==> config.mk <==
export PLATFORM = ihp-sg13g2
export DESIGN_NAME = arb2to1_rr
export DESIGN_NICKNAME = d
export VERILOG_FILES = /design/src/rtl/arb_pkg.sv /design/src/rtl/out_reg_stage.sv /design/src/rtl/arb2to1_rr.sv
export SDC_FILE = /design/constraint.sdc
export NUM_CORES = 1
export LEC_CHECK = 0
export BUFFER_PORTS_ARGS = -buffer_cell sg13g2_buf_4
export CAP_MARGIN = 40
export CORE_ASPECT_RATIO = 1.1
export CORE_MARGIN = 35
export CORE_UTILIZATION = 38
export CTS_CLUSTER_DIAMETER = 30
export CTS_CLUSTER_SIZE = 5
export DETAILED_ROUTE_END_ITERATION = 16
export PLACE_DENSITY = 0.66
export SLEW_MARGIN = 15
export SYNTH_ARGS = -nofsm -noshare
export SYNTH_HDL_FRONTEND = slang
export SYNTH_SLANG_ARGS = --single-unit
==> constraint.sdc <==
create_clock -name clk -period 1 [get_ports clk]
set_input_delay 0.2 -clock clk [delete_from_list [all_inputs] [get_ports clk]]
set_output_delay 0.2 -clock clk [all_outputs]
set_load 0.01 [all_outputs]
==> src/rtl/arb_pkg.sv <==
// rtl/arb_pkg.sv - shared state encoding and source indices for the 2:1 round-robin arbiter
package arb_pkg;

  typedef enum logic [1:0] {
    IDLE   = 2'd0,
    LOCK_A = 2'd1,
    LOCK_B = 2'd2
  } state_e;

  localparam logic SRC_A = 1'b0;
  localparam logic SRC_B = 1'b1;

endpackage

==> src/rtl/out_reg_stage.sv <==
// rtl/out_reg_stage.sv - one-entry output register holding beat data, last flag, source index and valid
module out_reg_stage #(
  parameter int W = 8
) (
  input  logic         clk,
  input  logic         rst_n,
  input  logic         load_i,
  input  logic         drain_i,
  input  logic [W-1:0] data_i,
  input  logic         last_i,
  input  logic         sel_i,
  output logic         valid_o,
  output logic [W-1:0] data_o,
  output logic         last_o,
  output logic         sel_o
);

  logic         valid_q;
  logic [W-1:0] data_q;
  logic         last_q;
  logic         sel_q;

  // A drain without a load only clears valid; payload keeps its last value.
  always_ff @(posedge clk) begin
    if (!rst_n) begin
      valid_q <= 1'b0;
      data_q  <= '0;
      last_q  <= 1'b0;
      sel_q   <= 1'b0;
    end else if (load_i) begin
      valid_q <= 1'b1;
      data_q  <= data_i;
      last_q  <= last_i;
      sel_q   <= sel_i;
    end else if (drain_i) begin
      valid_q <= 1'b0;
    end
  end

  assign valid_o = valid_q;
  assign data_o  = data_q;
  assign last_o  = last_q;
  assign sel_o   = sel_q;

endmodule

==> src/rtl/arb2to1_rr.sv <==
// rtl/arb2to1_rr.sv - two-source round-robin packet arbiter with a registered output beat
module arb2to1_rr
  import arb_pkg::*;
#(
  parameter int W = 8
) (
  input  logic         clk,
  input  logic         rst_n,
  input  logic         a_valid,
  input  logic [W-1:0] a_data,
  input  logic         a_last,
  output logic         a_ready,
  input  logic         b_valid,
  input  logic [W-1:0] b_data,
  input  logic         b_last,
  output logic         b_ready,
  output logic         y_valid,
  output logic [W-1:0] y_data,
  output logic         y_last,
  output logic         y_sel,
  input  logic         y_ready
);

  state_e       state_q;
  logic         last_served_q;
  logic         load_ok;
  logic         gnt_a;
  logic         gnt_b;
  logic         acc_a;
  logic         acc_b;
  logic         load;
  logic [W-1:0] mux_data;
  logic         mux_last;
  logic         mux_sel;

  assign load_ok = !y_valid || y_ready;

  // A locked source keeps the grant even while its valid is low.
  always_comb begin
    gnt_a = 1'b0;
    gnt_b = 1'b0;
    case (state_q)
      LOCK_A: gnt_a = 1'b1;
      LOCK_B: gnt_b = 1'b1;
      default: begin
        if (a_valid && (!b_valid || last_served_q == SRC_B)) begin
          gnt_a = 1'b1;
        end else if (b_valid) begin
          gnt_b = 1'b1;
        end
      end
    endcase
  end

  assign a_ready = rst_n && gnt_a && load_ok;
  assign b_ready = rst_n && gnt_b && load_ok;
  assign acc_a   = a_valid && a_ready;
  assign acc_b   = b_valid && b_ready;
  assign load    = acc_a || acc_b;

  assign mux_sel  = acc_b ? SRC_B : SRC_A;
  assign mux_data = acc_b ? b_data : a_data;
  assign mux_last = acc_b ? b_last : a_last;

  always_ff @(posedge clk) begin
    if (!rst_n) begin
      state_q       <= IDLE;
      last_served_q <= SRC_B;
    end else begin
      case (state_q)
        IDLE: begin
          if (acc_a) begin
            if (a_last) last_served_q <= SRC_A;
            else        state_q       <= LOCK_A;
          end else if (acc_b) begin
            if (b_last) last_served_q <= SRC_B;
            else        state_q       <= LOCK_B;
          end
        end
        LOCK_A: begin
          if (acc_a && a_last) begin
            state_q       <= IDLE;
            last_served_q <= SRC_A;
          end
        end
        LOCK_B: begin
          if (acc_b && b_last) begin
            state_q       <= IDLE;
            last_served_q <= SRC_B;
          end
        end
        default: state_q <= IDLE;
      endcase
    end
  end

  out_reg_stage #(
    .W (W)
  ) u_out_reg (
    .clk     (clk),
    .rst_n   (rst_n),
    .load_i  (load),
    .drain_i (y_ready),
    .data_i  (mux_data),
    .last_i  (mux_last),
    .sel_i   (mux_sel),
    .valid_o (y_valid),
    .data_o  (y_data),
    .last_o  (y_last),
    .sel_o   (y_sel)
  );

endmodule

-- Word level (Yosys, flattened, before mapping)
Cells that the tools add are included.
- register bits: 14
- input bits: 23
- logic and storage cells: 58
- equality and inequality tests: 9
- mux-type cells: 24
- reductions and logical operators: 19
- operators by type and width (kind ; number):
    $ne 3x3->1 const B ; 5
    $mux 1 ; 13
    $mux 2 ; 6
    $logic_and 1x1->1 ; 9
    $mux 8 ; 1
    $pmux 2 s3 ; 1
    $reduce_and 6->1 ; 1
    $reduce_and 5->1 ; 1
    $ne 2x2->1 const B ; 2
    $pmux 1 s2 ; 2
    $logic_or 1x1->1 ; 3
    $pmux 1 s3 ; 1
    $reduce_bool 3->1 ; 1
    $eq 2x1->1 const B ; 1
    $eq 2x2->1 const B ; 1
    $logic_not 1->1 ; 2
    $logic_not 2->1 ; 1
    $reduce_bool 2->1 ; 1

-- Logic depth before layout (Yosys ltp)
Gate-level depths: netlist of run 1.
- word-level depth: 11
- gate-level depth with buffers: 7

-- Hierarchy
Synthesis of run 1 repeated with hierarchy kept, for this count alone.
- cell total of the unflattened synthesis: 119
- area, all modules: 1790.7 sq um
- modules (own cells, without submodules) (module ; times used ; cells each ; area an instance (sq um) ; seq. area each (sq um)):
    out_reg_stage ; 1 ; 49 ; 930.8 ; 538.9
    arb2to1_rr ; 1 ; 70 ; 859.9 ; 147.0

-- Least setup slack after synthesis of run 1
OpenSTA, ideal clock, no wires.
- path type: register to register
- from: register state_q[0]
- to: register u_out_reg.data_q[0] (netlist: u_out_reg.data_o[0])
- arrival time: 0.950 ns
- required time: 0.862 ns
- setup slack: -0.088 ns
- stages on the path, launching flop included: 7
- cell sequence: dfrbpq_1 -> buf_16 -> and2_1 -> a221oi_1 -> buf_2 -> a22oi_1 -> a221oi_1
- cells in the longest elaborated chain, start to end: 6
- elaborated cells between the ends (all ways): 12
- those cells by class: eq/ne (2); mux (3); reduce/logical (7)
- ends and longest elaborated chain (item ; line ; text):
    start: declaration ; arb2to1_rr.sv:24 ; state_e state_q;
    start signal: assignment ; arb2to1_rr.sv:67 ; state_q <= IDLE;
    start signal: assignment ; arb2to1_rr.sv:74 ; else state_q <= LOCK_A;
    start signal: assignment ; arb2to1_rr.sv:77 ; else state_q <= LOCK_B;
    $eq 2x2->1 or $eq 2x1->1 (tied branches) ; arb2to1_rr.sv:42 ; case (state_q)
    $pmux 1 s2 ; arb2to1_rr.sv:42 ;
    $logic_and 1x1->1, on equally long branches (2 in a row) ; arb2to1_rr.sv:56, arb2to1_rr.sv:55 ;
    $logic_and 1x1->1, on equally long branches ; arb2to1_rr.sv:58, arb2to1_rr.sv:57 ;
    $mux 8 or $logic_or 1x1->1 (tied branches) ; arb2to1_rr.sv:62, arb2to1_rr.sv:59 ;
    end signal: assignment ; out_reg_stage.sv:32 ; data_q <= data_i;
    end: declaration ; out_reg_stage.sv:19 ; logic [W-1:0] data_q;
Parallel ways exist; a longest one is shown, timed or not.
A chain may end at the register's enable or synchronous reset.

-- Final worst setup path of run 1
- from: register last_served_q
- to: register u_out_reg.data_q[5] (netlist: u_out_reg.data_o[5])
- cells in the longest elaborated chain, start to end: 8
- elaborated cells between the ends (all ways): 14
- those cells by class: mux (5); reduce/logical (9)
- ends and longest elaborated chain (item ; line ; text):
    start: declaration ; arb2to1_rr.sv:25 ; logic last_served_q;
    start signal: assignment ; arb2to1_rr.sv:68 ; last_served_q <= SRC_B;
    start signal: assignment ; arb2to1_rr.sv:73 ; if (a_last) last_served_q <= SRC_A;
    start signal: assignment ; arb2to1_rr.sv:76 ; if (b_last) last_served_q <= SRC_B;
    $logic_or 1x1->1 (*) ; arb2to1_rr.sv:46 ; if (a_valid && (!b_valid || last_served_q == SRC_B)) begin
    $logic_and 1x1->1 (*) ; arb2to1_rr.sv:46 ;
    $mux 1 ; arb2to1_rr.sv:46 ;
    $pmux 1 s2 ; arb2to1_rr.sv:42 ;
    $logic_and 1x1->1, on equally long branches (2 in a row) ; arb2to1_rr.sv:56, arb2to1_rr.sv:55 ;
    $logic_and 1x1->1, on equally long branches ; arb2to1_rr.sv:58, arb2to1_rr.sv:57 ;
    $mux 8 or $logic_or 1x1->1 (tied branches) ; arb2to1_rr.sv:62, arb2to1_rr.sv:59 ;
Mark *: on every way between the ends. The rest lies on a longest branch, timed or not.

==> results_dict.tcl, run 1 <==
set metrics [dict create \
    metal4_length_um 155 \
    required_ns 1.03 \
    overflow 0 \
    syn_avg_cell_area_um2 14.1 \
    cp-endpoint "u_out_reg.data_o[5]$_SDFFE_PN0P_" \
    r2r_cells 7 \
    postPlaceCellArea_um2 2590 \
    max-cap-violations 0 \
    synth.area.mux_share 0 \
    drc_errors 0 \
    nWellTaps 0 \
    setup_viol 15 \
    nets 230 \
    io_pins 36 \
    track_usage 0.0351 \
    ys_types 26 \
    cts_buffer_depth 2 \
    die_w_um 137 \
    areaGrowthSynthToFinish_pct 49.0 \
    metal2_length_um 2860 \
    slew_violations 0 \
    drv_fanout 0 \
    r2r-end "u_out_reg.data_o[5]$_SDFFE_PN0P_" \
    p_leak_nw 129 \
    slew_headroom 0.925 \
    routed_wl_um 5410 \
    gp_congestion 0.511 \
    fmaxAchievable_mhz 915 \
    synth_compound_area_frac 0.309 \
    io_buffer_count 35 \
    die_y_um 144 \
    period_share 1.09 \
    first_iter_violations 78 \
    yosys.area_share.simple 0.177 \
    max-vdd-ir-drop_mv 8.87 \
    drive_above_1_share 0.335 \
    fill_cells 255 \
    reg2reg_slack_ns -0.09 \
    cts.clk_slew.worst_paths_ns 0.08 \
    final-hold-violation-count 0 \
    cts_tree "built" \
    htreeDepth 1 \
    grt_max_degree 9 \
    syn-instance-count 132 \
    fin_tns_setup_ns -0.938 \
    yosys_warnings 1 \
    clock_sinks 14 \
    r2r-start "last_served_q$_SDFFE_PN1P_" \
    period_needed_ns 1.09 \
    whs_ns 0.189 \
    vias_per_cell 5.94 \
    p_total_mw 1.42 \
    dp_hpwl_um 4460 \
    crit_path_start_kind "register" \
    cts_made_buffers 3 \
    grt_antenna_before_repair 0 \
    synth_comb_area_leader "compound AO/OA/AOI/OAI gates" \
    synth-seq-area-share 0.367 \
    ys_ff_latch 14 \
    clock_latency_ns 0.18 \
    min_path_type "in -> reg" \
    first_pass_iters 4 \
    criticalPathCategory "reg -> reg" \
    dieArea_um2 19600 \
    dp.cells 198 \
    core-area_um2 4540 \
    rsz0062_at_grt "true" \
    finalNonFillerCells 206 \
    violations "setup timing" \
    start_util 0.411 \
    worstPathMaxFanout 6 \
    synth_xor_area_frac 0 \
    vias 1223 \
    tightest_slew_ns 0.187 \
    routedWlPerCell_um 26.2 \
    pre_cts_slack_ns -0.0519 \
    grt_pass1_wl_um 7860 \
    post-route-util 0.613 \
    fin_area_um2 2780 \
    synth_area_um2 1870 \
    highest_layer "Metal4" \
    diodes 0 \
    ant_nets 0 \
    setup_ws_ns -0.0933 \
    fp-row-count 18 \
    clock_skew_ns 0.00648 \
    grt_pass1_vias 1231 \
    worstPathArrival_ns 1.12 \
    startpoint "last_served_q$_SDFFE_PN1P_" \
    power.density_nw_per_um2 510 \
    end_kind "register" \
    cts_root_buf "buf_2" \
    status "complete, but fails checks" \
    route.metal3.wl_um 2390 \
]
-- cells in the final DEF, fill, tap and decap left out, drive strengths merged --
| cell | instances |
|---|---|
| nor2b | 4 |
| a21oi | 5 |
| nor4 | 2 |
| nor3 | 1 |
| dfrbpq | 14 |
| nand4 | 1 |
| a221oi | 19 |
| buf | 73 |
| nand3b | 2 |
| and4 | 1 |
| nand2 | 5 |
| and2 | 3 |
| tiehi | 14 |
| nand3 | 6 |
| nor2 | 3 |
| a22oi | 10 |
| a21o | 3 |
| inv | 22 |
| and3 | 3 |
| nand2b | 2 |
| or3 | 1 |
| o21ai | 12 |
-- cells in the mapped netlist (all sizes together) --
library cell | number | area share
nor2b | 4 | 0.019
a21o | 3 | 0.020
nor3 | 1 | 0.0049
and2 | 3 | 0.015
tiehi | 1 | 0.0039
a21oi | 5 | 0.024
o21ai | 12 | 0.058
or3 | 1 | 0.0068
and3 | 3 | 0.020
a22oi | 10 | 0.058
inv | 22 | 0.064
nor4 | 2 | 0.012
nor2 | 3 | 0.014
buf | 12 | 0.079
dfrbpq | 14 | 0.37
nand3b | 2 | 0.014
nand4 | 1 | 0.0058
and4 | 1 | 0.0078
nand3 | 6 | 0.029
nand2b | 2 | 0.0097
nand2 | 5 | 0.019
a221oi | 19 | 0.15
-- final cells by class --
type / instances / area (um2) / area share
Tie cell: 14 / 102 / 0.0365
Sequential cell: 14 / 691 / 0.249
Inverter: 22 / 120 / 0.0431
Clock buffer: 4 / 34.5 / 0.0124
Timing Repair Buffer: 69 / 905 / 0.326
Multi-Input combinational cell: 83 / 929 / 0.334
-- worst max-delay path: stages, from the launching register on --
cell      delay [ns]
dfrbpq_2        0.22
buf_1           0.07
and2_1          0.07
a221oi_1        0.13
buf_2           0.15
buf_8           0.10
a22oi_1         0.06
a221oi_1        0.15
-- power breakdown --
part | switching, mW | internal, mW
registers | 0.0194 | 0.809
clock network | 0.114 | 0.0717
logic | 0.184 | 0.219
total | 0.318 | 1.10
-- sequential cells by signal, summed over array words and instances (netlist names) --
signal and flops:
u_out_reg.data_o 8, state_q 2, last_served_q 1, u_out_reg.last_o 1, u_out_reg.sel_o 1, u_out_reg.valid_o 1
-- what timing repair did --
action	4_1_cts	5_1_grt
setup endpoints to repair	13	15
hold buffers	0	0
resized for setup	17	6
setup buffers	2	2
endpoints found under the hold margin	0	0
pin swaps	2	3
-- how the worst min path moves through the flow --
stage	startpoint	endpoint	slack, ns	cells past startpoint
floorplan	rst_n	state_q[1]$_SDFFE_PN0P_	0.29	1
global placement	u_out_reg.data_o[5]$_SDFFE_PN0P_	u_out_reg.data_o[5]$_SDFFE_PN0P_	0.31	2
detailed placement	u_out_reg.data_o[6]$_SDFFE_PN0P_	u_out_reg.data_o[6]$_SDFFE_PN0P_	0.32	2
CTS	b_data[1]	u_out_reg.data_o[1]$_SDFFE_PN0P_	0.18	3
global route	b_data[1]	u_out_reg.data_o[1]$_SDFFE_PN0P_	0.18	3
finish	b_data[0]	u_out_reg.data_o[0]$_SDFFE_PN0P_	0.19	3
-- kinds of logic after synthesis --
logic type,after synthesis
AND/OR/NAND/NOR,34
buffers and inverters,34
AO/OA/AOI/OAI,49
flip-flops,14
other,1
-- per-layer routing --
metal	up-vias	global-route usage
Metal1	633	-
Metal3	36	0.0573
Metal5	-	0
Metal2	554	0.0865
Metal4	0	0.000468
No activity file was read; power rests on OpenSTA's default activity.
==> inputs of run 2 (changes only) <==
- SETUP_SLACK_MARGIN: default -> 0.1
==> run 2 against run 1 <==
The run still ends with setup timing unresolved; core utilization up 1.9 points; sequential share of layout area down 0.75 points; critical path type is now reg -> out; combinational power hardly changed; critical endpoint is now a_ready.
==> results_dict.tcl, run 2 (synthesis results as in run 1) <==
set metrics [dict create \
    status "complete, but fails checks" \
    violations "setup timing" \
    clock_skew_ns 0.000233 \
    tightest_slew_ns 0.201 \
    crit_slowest_cell "dfrbpq_2" \
    p_clk_frac 0.134 \
    fp-row-count 18 \
    p_int_mw 1.10 \
    start_util 0.411 \
    setup_ws_ns -0.150 \
    track_usage 0.0373 \
    cts_tree "built" \
    die_y_um 144 \
    p_comb_frac 0.285 \
    power.switching_mw 0.323 \
    nWellTaps 0 \
    worstPathArrival_ns 0.95 \
    htreeDepth 1 \
    routedWlPerCell_um 24.9 \
    cts_buffer_depth 2 \
    period_needed_ns 1.15 \
    cts.clk_slew.worst_paths_ns 0.08 \
    final_common_cell "buf_4" \
    setup_viol 15 \
    fin_tns_setup_ns -1.41 \
    slew_headroom 0.920 \
    power.density_nw_per_um2 496 \
    dp_hpwl_um 4330 \
    grt_pass1_vias 1275 \
    metal2_length_um 2590 \
    die_w_um 137 \
    multi_input_area_um2 933 \
    largest_register_ffs 8 \
    path_cells "buf_8, nor2b_2, o21ai_1, a22oi_1, nor2_1, buf_4" \
    clock_latency_ns 0.18 \
    routed_wl_um 5410 \
    io_pins 36 \
    overflow 0 \
    core-area_um2 4540 \
    route.metal3.wl_um 2540 \
    crit_path_max_incr_delay_ns 0.22 \
    vias_per_cell 5.64 \
    rsz0062_at_grt "true" \
    max-vdd-ir-drop_mv 4.35 \
    vias 1223 \
    diodes 0 \
    grt_pass1_wl_um 8340 \
    drive_above_1_share 0.323 \
    first_iter_violations 59 \
    grt_max_degree 9 \
    max-cap-violations 0 \
    cts_made_buffers 3 \
    criticalPathCategory "reg -> out" \
    crit_path_start_kind "register" \
    ant_nets 0 \
    gp_congestion 0.516 \
    nets 241 \
    layout_common_cells "buf_4, buf_1, inv_1" \
    metal4_length_um 276 \
    worstPathMaxFanout 4 \
    end_kind "output pin" \
    clock_sinks 14 \
    required_ns 0.80 \
    regArea_um2 691 \
    fill_cells 253 \
    switching_share 0.227 \
    first_pass_iters 4 \
    whs_ns 0.188 \
    cts_root_buf "buf_2" \
    drv_fanout 0 \
    period_share 1.15 \
    fmaxAchievable_mhz 870 \
    dieArea_um2 19600 \
    drc_errors 0 \
    slew_violations 0 \
    grt_antenna_before_repair 0 \
    pwr-share-seq 0.580 \
    io_buffer_count 35 \
    min_path_type "in -> reg" \
    areaGrowthSynthToFinish_pct 53.6 \
    p_leak_nw 124 \
    final-hold-violation-count 0 \
]
run 2: power by group through the flow:
| stage | Combinational, mW | Sequential, mW | Clock, mW |
|---|---|---|---|
| 2_1_floorplan | 0.177 | 0.849 | 0 |
| 3_3_place_gp | 0.358 | 0.842 | 0 |
| 3_5_place_dp | 0.364 | 0.843 | 0 |
| 4_1_cts | 0.391 | 0.826 | 0.200 |
| 5_1_grt | 0.443 | 0.828 | 0.222 |
| 6_report | 0.406 | 0.826 | 0.191 |
run 2: path summary, 6_finish.rpt:
check,endpoint,startpoint,depth (start not counted),slack (ns)
setup / recovery,a_ready,last_served_q$_SDFFE_PN1P_,6,-0.15
hold / removal,u_out_reg.data_o[2]$_SDFFE_PN0P_,b_data[2],3,0.19
setup reg to reg,u_out_reg.data_o[3]$_SDFFE_PN0P_,last_served_q$_SDFFE_PN1P_,7,-0.14
hold reg to reg,u_out_reg.data_o[4]$_SDFFE_PN0P_,u_out_reg.data_o[4]$_SDFFE_PN0P_,2,0.33
run 2: what timing repair did:
action	4_1_cts	5_1_grt
gates resized for setup	14	9
hold endpoints to repair	0	0
pin swaps	18	10
setup buffers	7	4
endpoints found under the setup margin	15	15
hold buffers	0	0
gates cloned	0	0
run 2: cell type report:
class | instances | share of cell area
clock buffer | 4 | 0.0120
inverter | 22 | 0.0424
multi-input combinational | 83 | 0.325
sequential | 14 | 0.241
tie | 14 | 0.0354
timing repair buffer | 80 | 0.344
run 2: metal layers:
layer	up-vias	GRT usage	share of wire
Metal1	650	-	-
Metal2	527	0.0896	0.48
Metal3	46	0.0631	0.47
Metal4	0	0	0.051
Metal5	-	0	0
run 2: through the flow:
stage | instances | cell area [um2] | util | total power [mW] | setup slack [ns]
after floorplan | 145 | 1970 | - | 1.03 | -0.0433
after global placement | 202 | 2640 | 0.581 | 1.20 | -0.0609
after detailed placement | 202 | 2640 | 0.581 | 1.21 | -0.0781
after CTS | 213 | 2790 | 0.615 | 1.42 | -0.117
after global routing | 217 | 2870 | 0.632 | 1.49 | -0.227
final | 217 | 2870 | 0.632 | 1.42 | -0.150
run 2: worst max-delay path: cells and delay by family, from the launching register on:
family | cells | cell delay [ns]
compound gates | 2 | 0.24
buf+inv | 2 | 0.19
flops | 1 | 0.22
simple gates | 2 | 0.12
==> inputs of run 3 (changes only) <==
==> constraint.sdc (replaced) <==
create_clock -name clk -period 1 [get_ports clk]
set_input_delay 0.05 -clock clk [delete_from_list [all_inputs] [get_ports clk]]
set_output_delay 0.05 -clock clk [all_outputs]
set_load 0.01 [all_outputs]
==> run 3 against run 2 <==
The flow still finishes with violations (setup timing); largest power group unchanged; hold slack worse by 0.15 ns; routed wire length shrank 5.3%; maximum frequency up 11%; via count fell by 0.74%; flip-flop and latch count is the same; design area is 4.0% lower; global-route usage shrank 0.27 points; core utilization down 2.6 points; final cell count fell by 6.0%.
==> results_dict.tcl, run 3 (synthesis results as in run 1) <==
set metrics [dict create \
    rsz0062_at_grt "true" \
    path_cells "and2_1, a221oi_1, buf_2, a22oi_1, a221oi_1" \
    violations "setup timing" \
    routedWlPerCell_um 25.1 \
    metal2_length_um 2490 \
    grt_max_degree 9 \
    start_util 0.411 \
    tightest_slew_ns 0.204 \
    routed_wl_um 5120 \
    io_buffer_count 35 \
    grt_pass1_wl_um 7700 \
    first_pass_iters 4 \
    layout_common_cells "buf_4, inv_1, a221oi_1" \
    core-area_um2 4540 \
    end_kind "register" \
    vias_per_cell 5.95 \
    vias 1214 \
    dieArea_um2 19600 \
    min_path_type "in -> reg" \
    worstPathArrival_ns 1.08 \
    crit_path_max_incr_delay_ns 0.23 \
    crit_top_cell "a221oi_1" \
    cts.clk_slew.worst_paths_ns 0.08 \
    grt_pass1_vias 1211 \
    metal4_length_um 125 \
    cp_top_family "compound AO/OA/AOI/OAI gates" \
    overflow 0 \
    track_usage 0.0346 \
    clock_skew_ns 0.000208 \
    max-cap-violations 0 \
    setup_viol 10 \
    criticalPathCategory "reg -> reg" \
    final_common_cell "buf_4" \
    cts_buffer_depth 2 \
    htreeDepth 1 \
    cts_tree "built" \
    required_ns 1.05 \
    diodes 0 \
    setup_ws_ns -0.0319 \
    p_total_mw 1.41 \
    crit_slowest_cell "dfrbpq_2" \
    dp_hpwl_um 4270 \
    drv_fanout 0 \
    power.density_nw_per_um2 512 \
    fp-row-count 18 \
    status "complete, but fails checks" \
    nWellTaps 0 \
    slew_headroom 0.919 \
    cts_root_buf "buf_2" \
    fin_tns_setup_ns -0.177 \
    cts_made_buffers 3 \
    drive_above_1_share 0.343 \
    period_share 1.03 \
    ant_nets 0 \
    gp_congestion 0.521 \
    fmaxAchievable_mhz 969 \
    nets 228 \
    worstPathMaxFanout 8 \
    die_y_um 144 \
    route.metal3.wl_um 2500 \
    slew_violations 0 \
    final-hold-violation-count 0 \
    largest_register_ffs 8 \
    p_leak_nw 133 \
    fill_cells 243 \
    max-vdd-ir-drop_mv 5.60 \
    reg2reg_slack_ns -0.03 \
    crit_path_start_kind "register" \
    io_pins 36 \
    period_needed_ns 1.03 \
    fin_area_um2 2750 \
    grt_antenna_before_repair 0 \
    postPlaceCellArea_um2 2590 \
    areaGrowthSynthToFinish_pct 47.4 \
    drc_errors 0 \
    clock_latency_ns 0.18 \
    first_iter_violations 65 \
    crit_buf_inv 1 \
    clock_sinks 14 \
    die_w_um 137 \
]
[run 3: what timing repair did]
action | 4_1_cts | 5_1_grt
setup buffers | 4 | 1
pin swaps | 12 | 9
hold buffers | 0 | 0
endpoints found under the setup margin | 15 | 16
gates resized for setup | 18 | 5
[run 3: worst register-to-register path, stage by stage, from the launching register on]
cell,delay [ns]
dfrbpq_2,0.23
and2_1,0.08
a221oi_1,0.19
buf_2,0.17
a22oi_1,0.08
a221oi_1,0.15
[run 3: through the flow]
| stage | util | setup WS (ns) | hold WS, ns | cells |
|---|---|---|---|---|
| 6_report | 0.606 | -0.0319 | 0.0343 | 204 |
| 5_1_grt | 0.606 | -0.119 | 0.0279 | 204 |
| 4_1_cts | 0.596 | -0.0264 | 0.0262 | 203 |
| 3_5_place_dp | 0.570 | -0.0382 | 0.238 | 195 |
| 3_3_place_gp | 0.570 | -0.00175 | 0.232 | 195 |
| 2_1_floorplan | - | -0.0433 | 0.144 | 145 |
[run 3: layout make-up]
| cell class | instances | area [um2] | area share |
|---|---|---|---|
| inverters | 22 | 120 | 0.0435 |
| flip-flops and latches | 14 | 691 | 0.251 |
| clock buffers | 4 | 34.5 | 0.0125 |
| repair buffers | 67 | 860 | 0.312 |
| multi-input cells | 83 | 945 | 0.343 |
| tie cells | 14 | 102 | 0.0369 |
[run 3: layer usage]
layer,vias to the layer above,GRT usage,share of wire
Metal1,628,-,-
Metal2,555,0.0816,0.49
Metal3,31,0.0596,0.49
Metal4,0,0,0.024
Metal5,-,0,0
[run 3: worst paths after layout]
kind,start,to,cells past startpoint
worst min-delay path,b_data[1],u_out_reg.data_o[1]$_SDFFE_PN0P_,3
worst max-delay path,last_served_q$_SDFFE_PN1P_,u_out_reg.data_o[2]$_SDFFE_PN0P_,5
worst max register to register,last_served_q$_SDFFE_PN1P_,u_out_reg.data_o[2]$_SDFFE_PN0P_,5
worst min register to register,u_out_reg.sel_o$_SDFFE_PN0P_,u_out_reg.sel_o$_SDFFE_PN0P_,2
[run 3: power breakdown]
part	internal (mW)	total, mW	switching (mW)
Sequential	0.808	0.827	0.0192
Combinational	0.211	0.389	0.178
Clock	0.0719	0.194	0.122
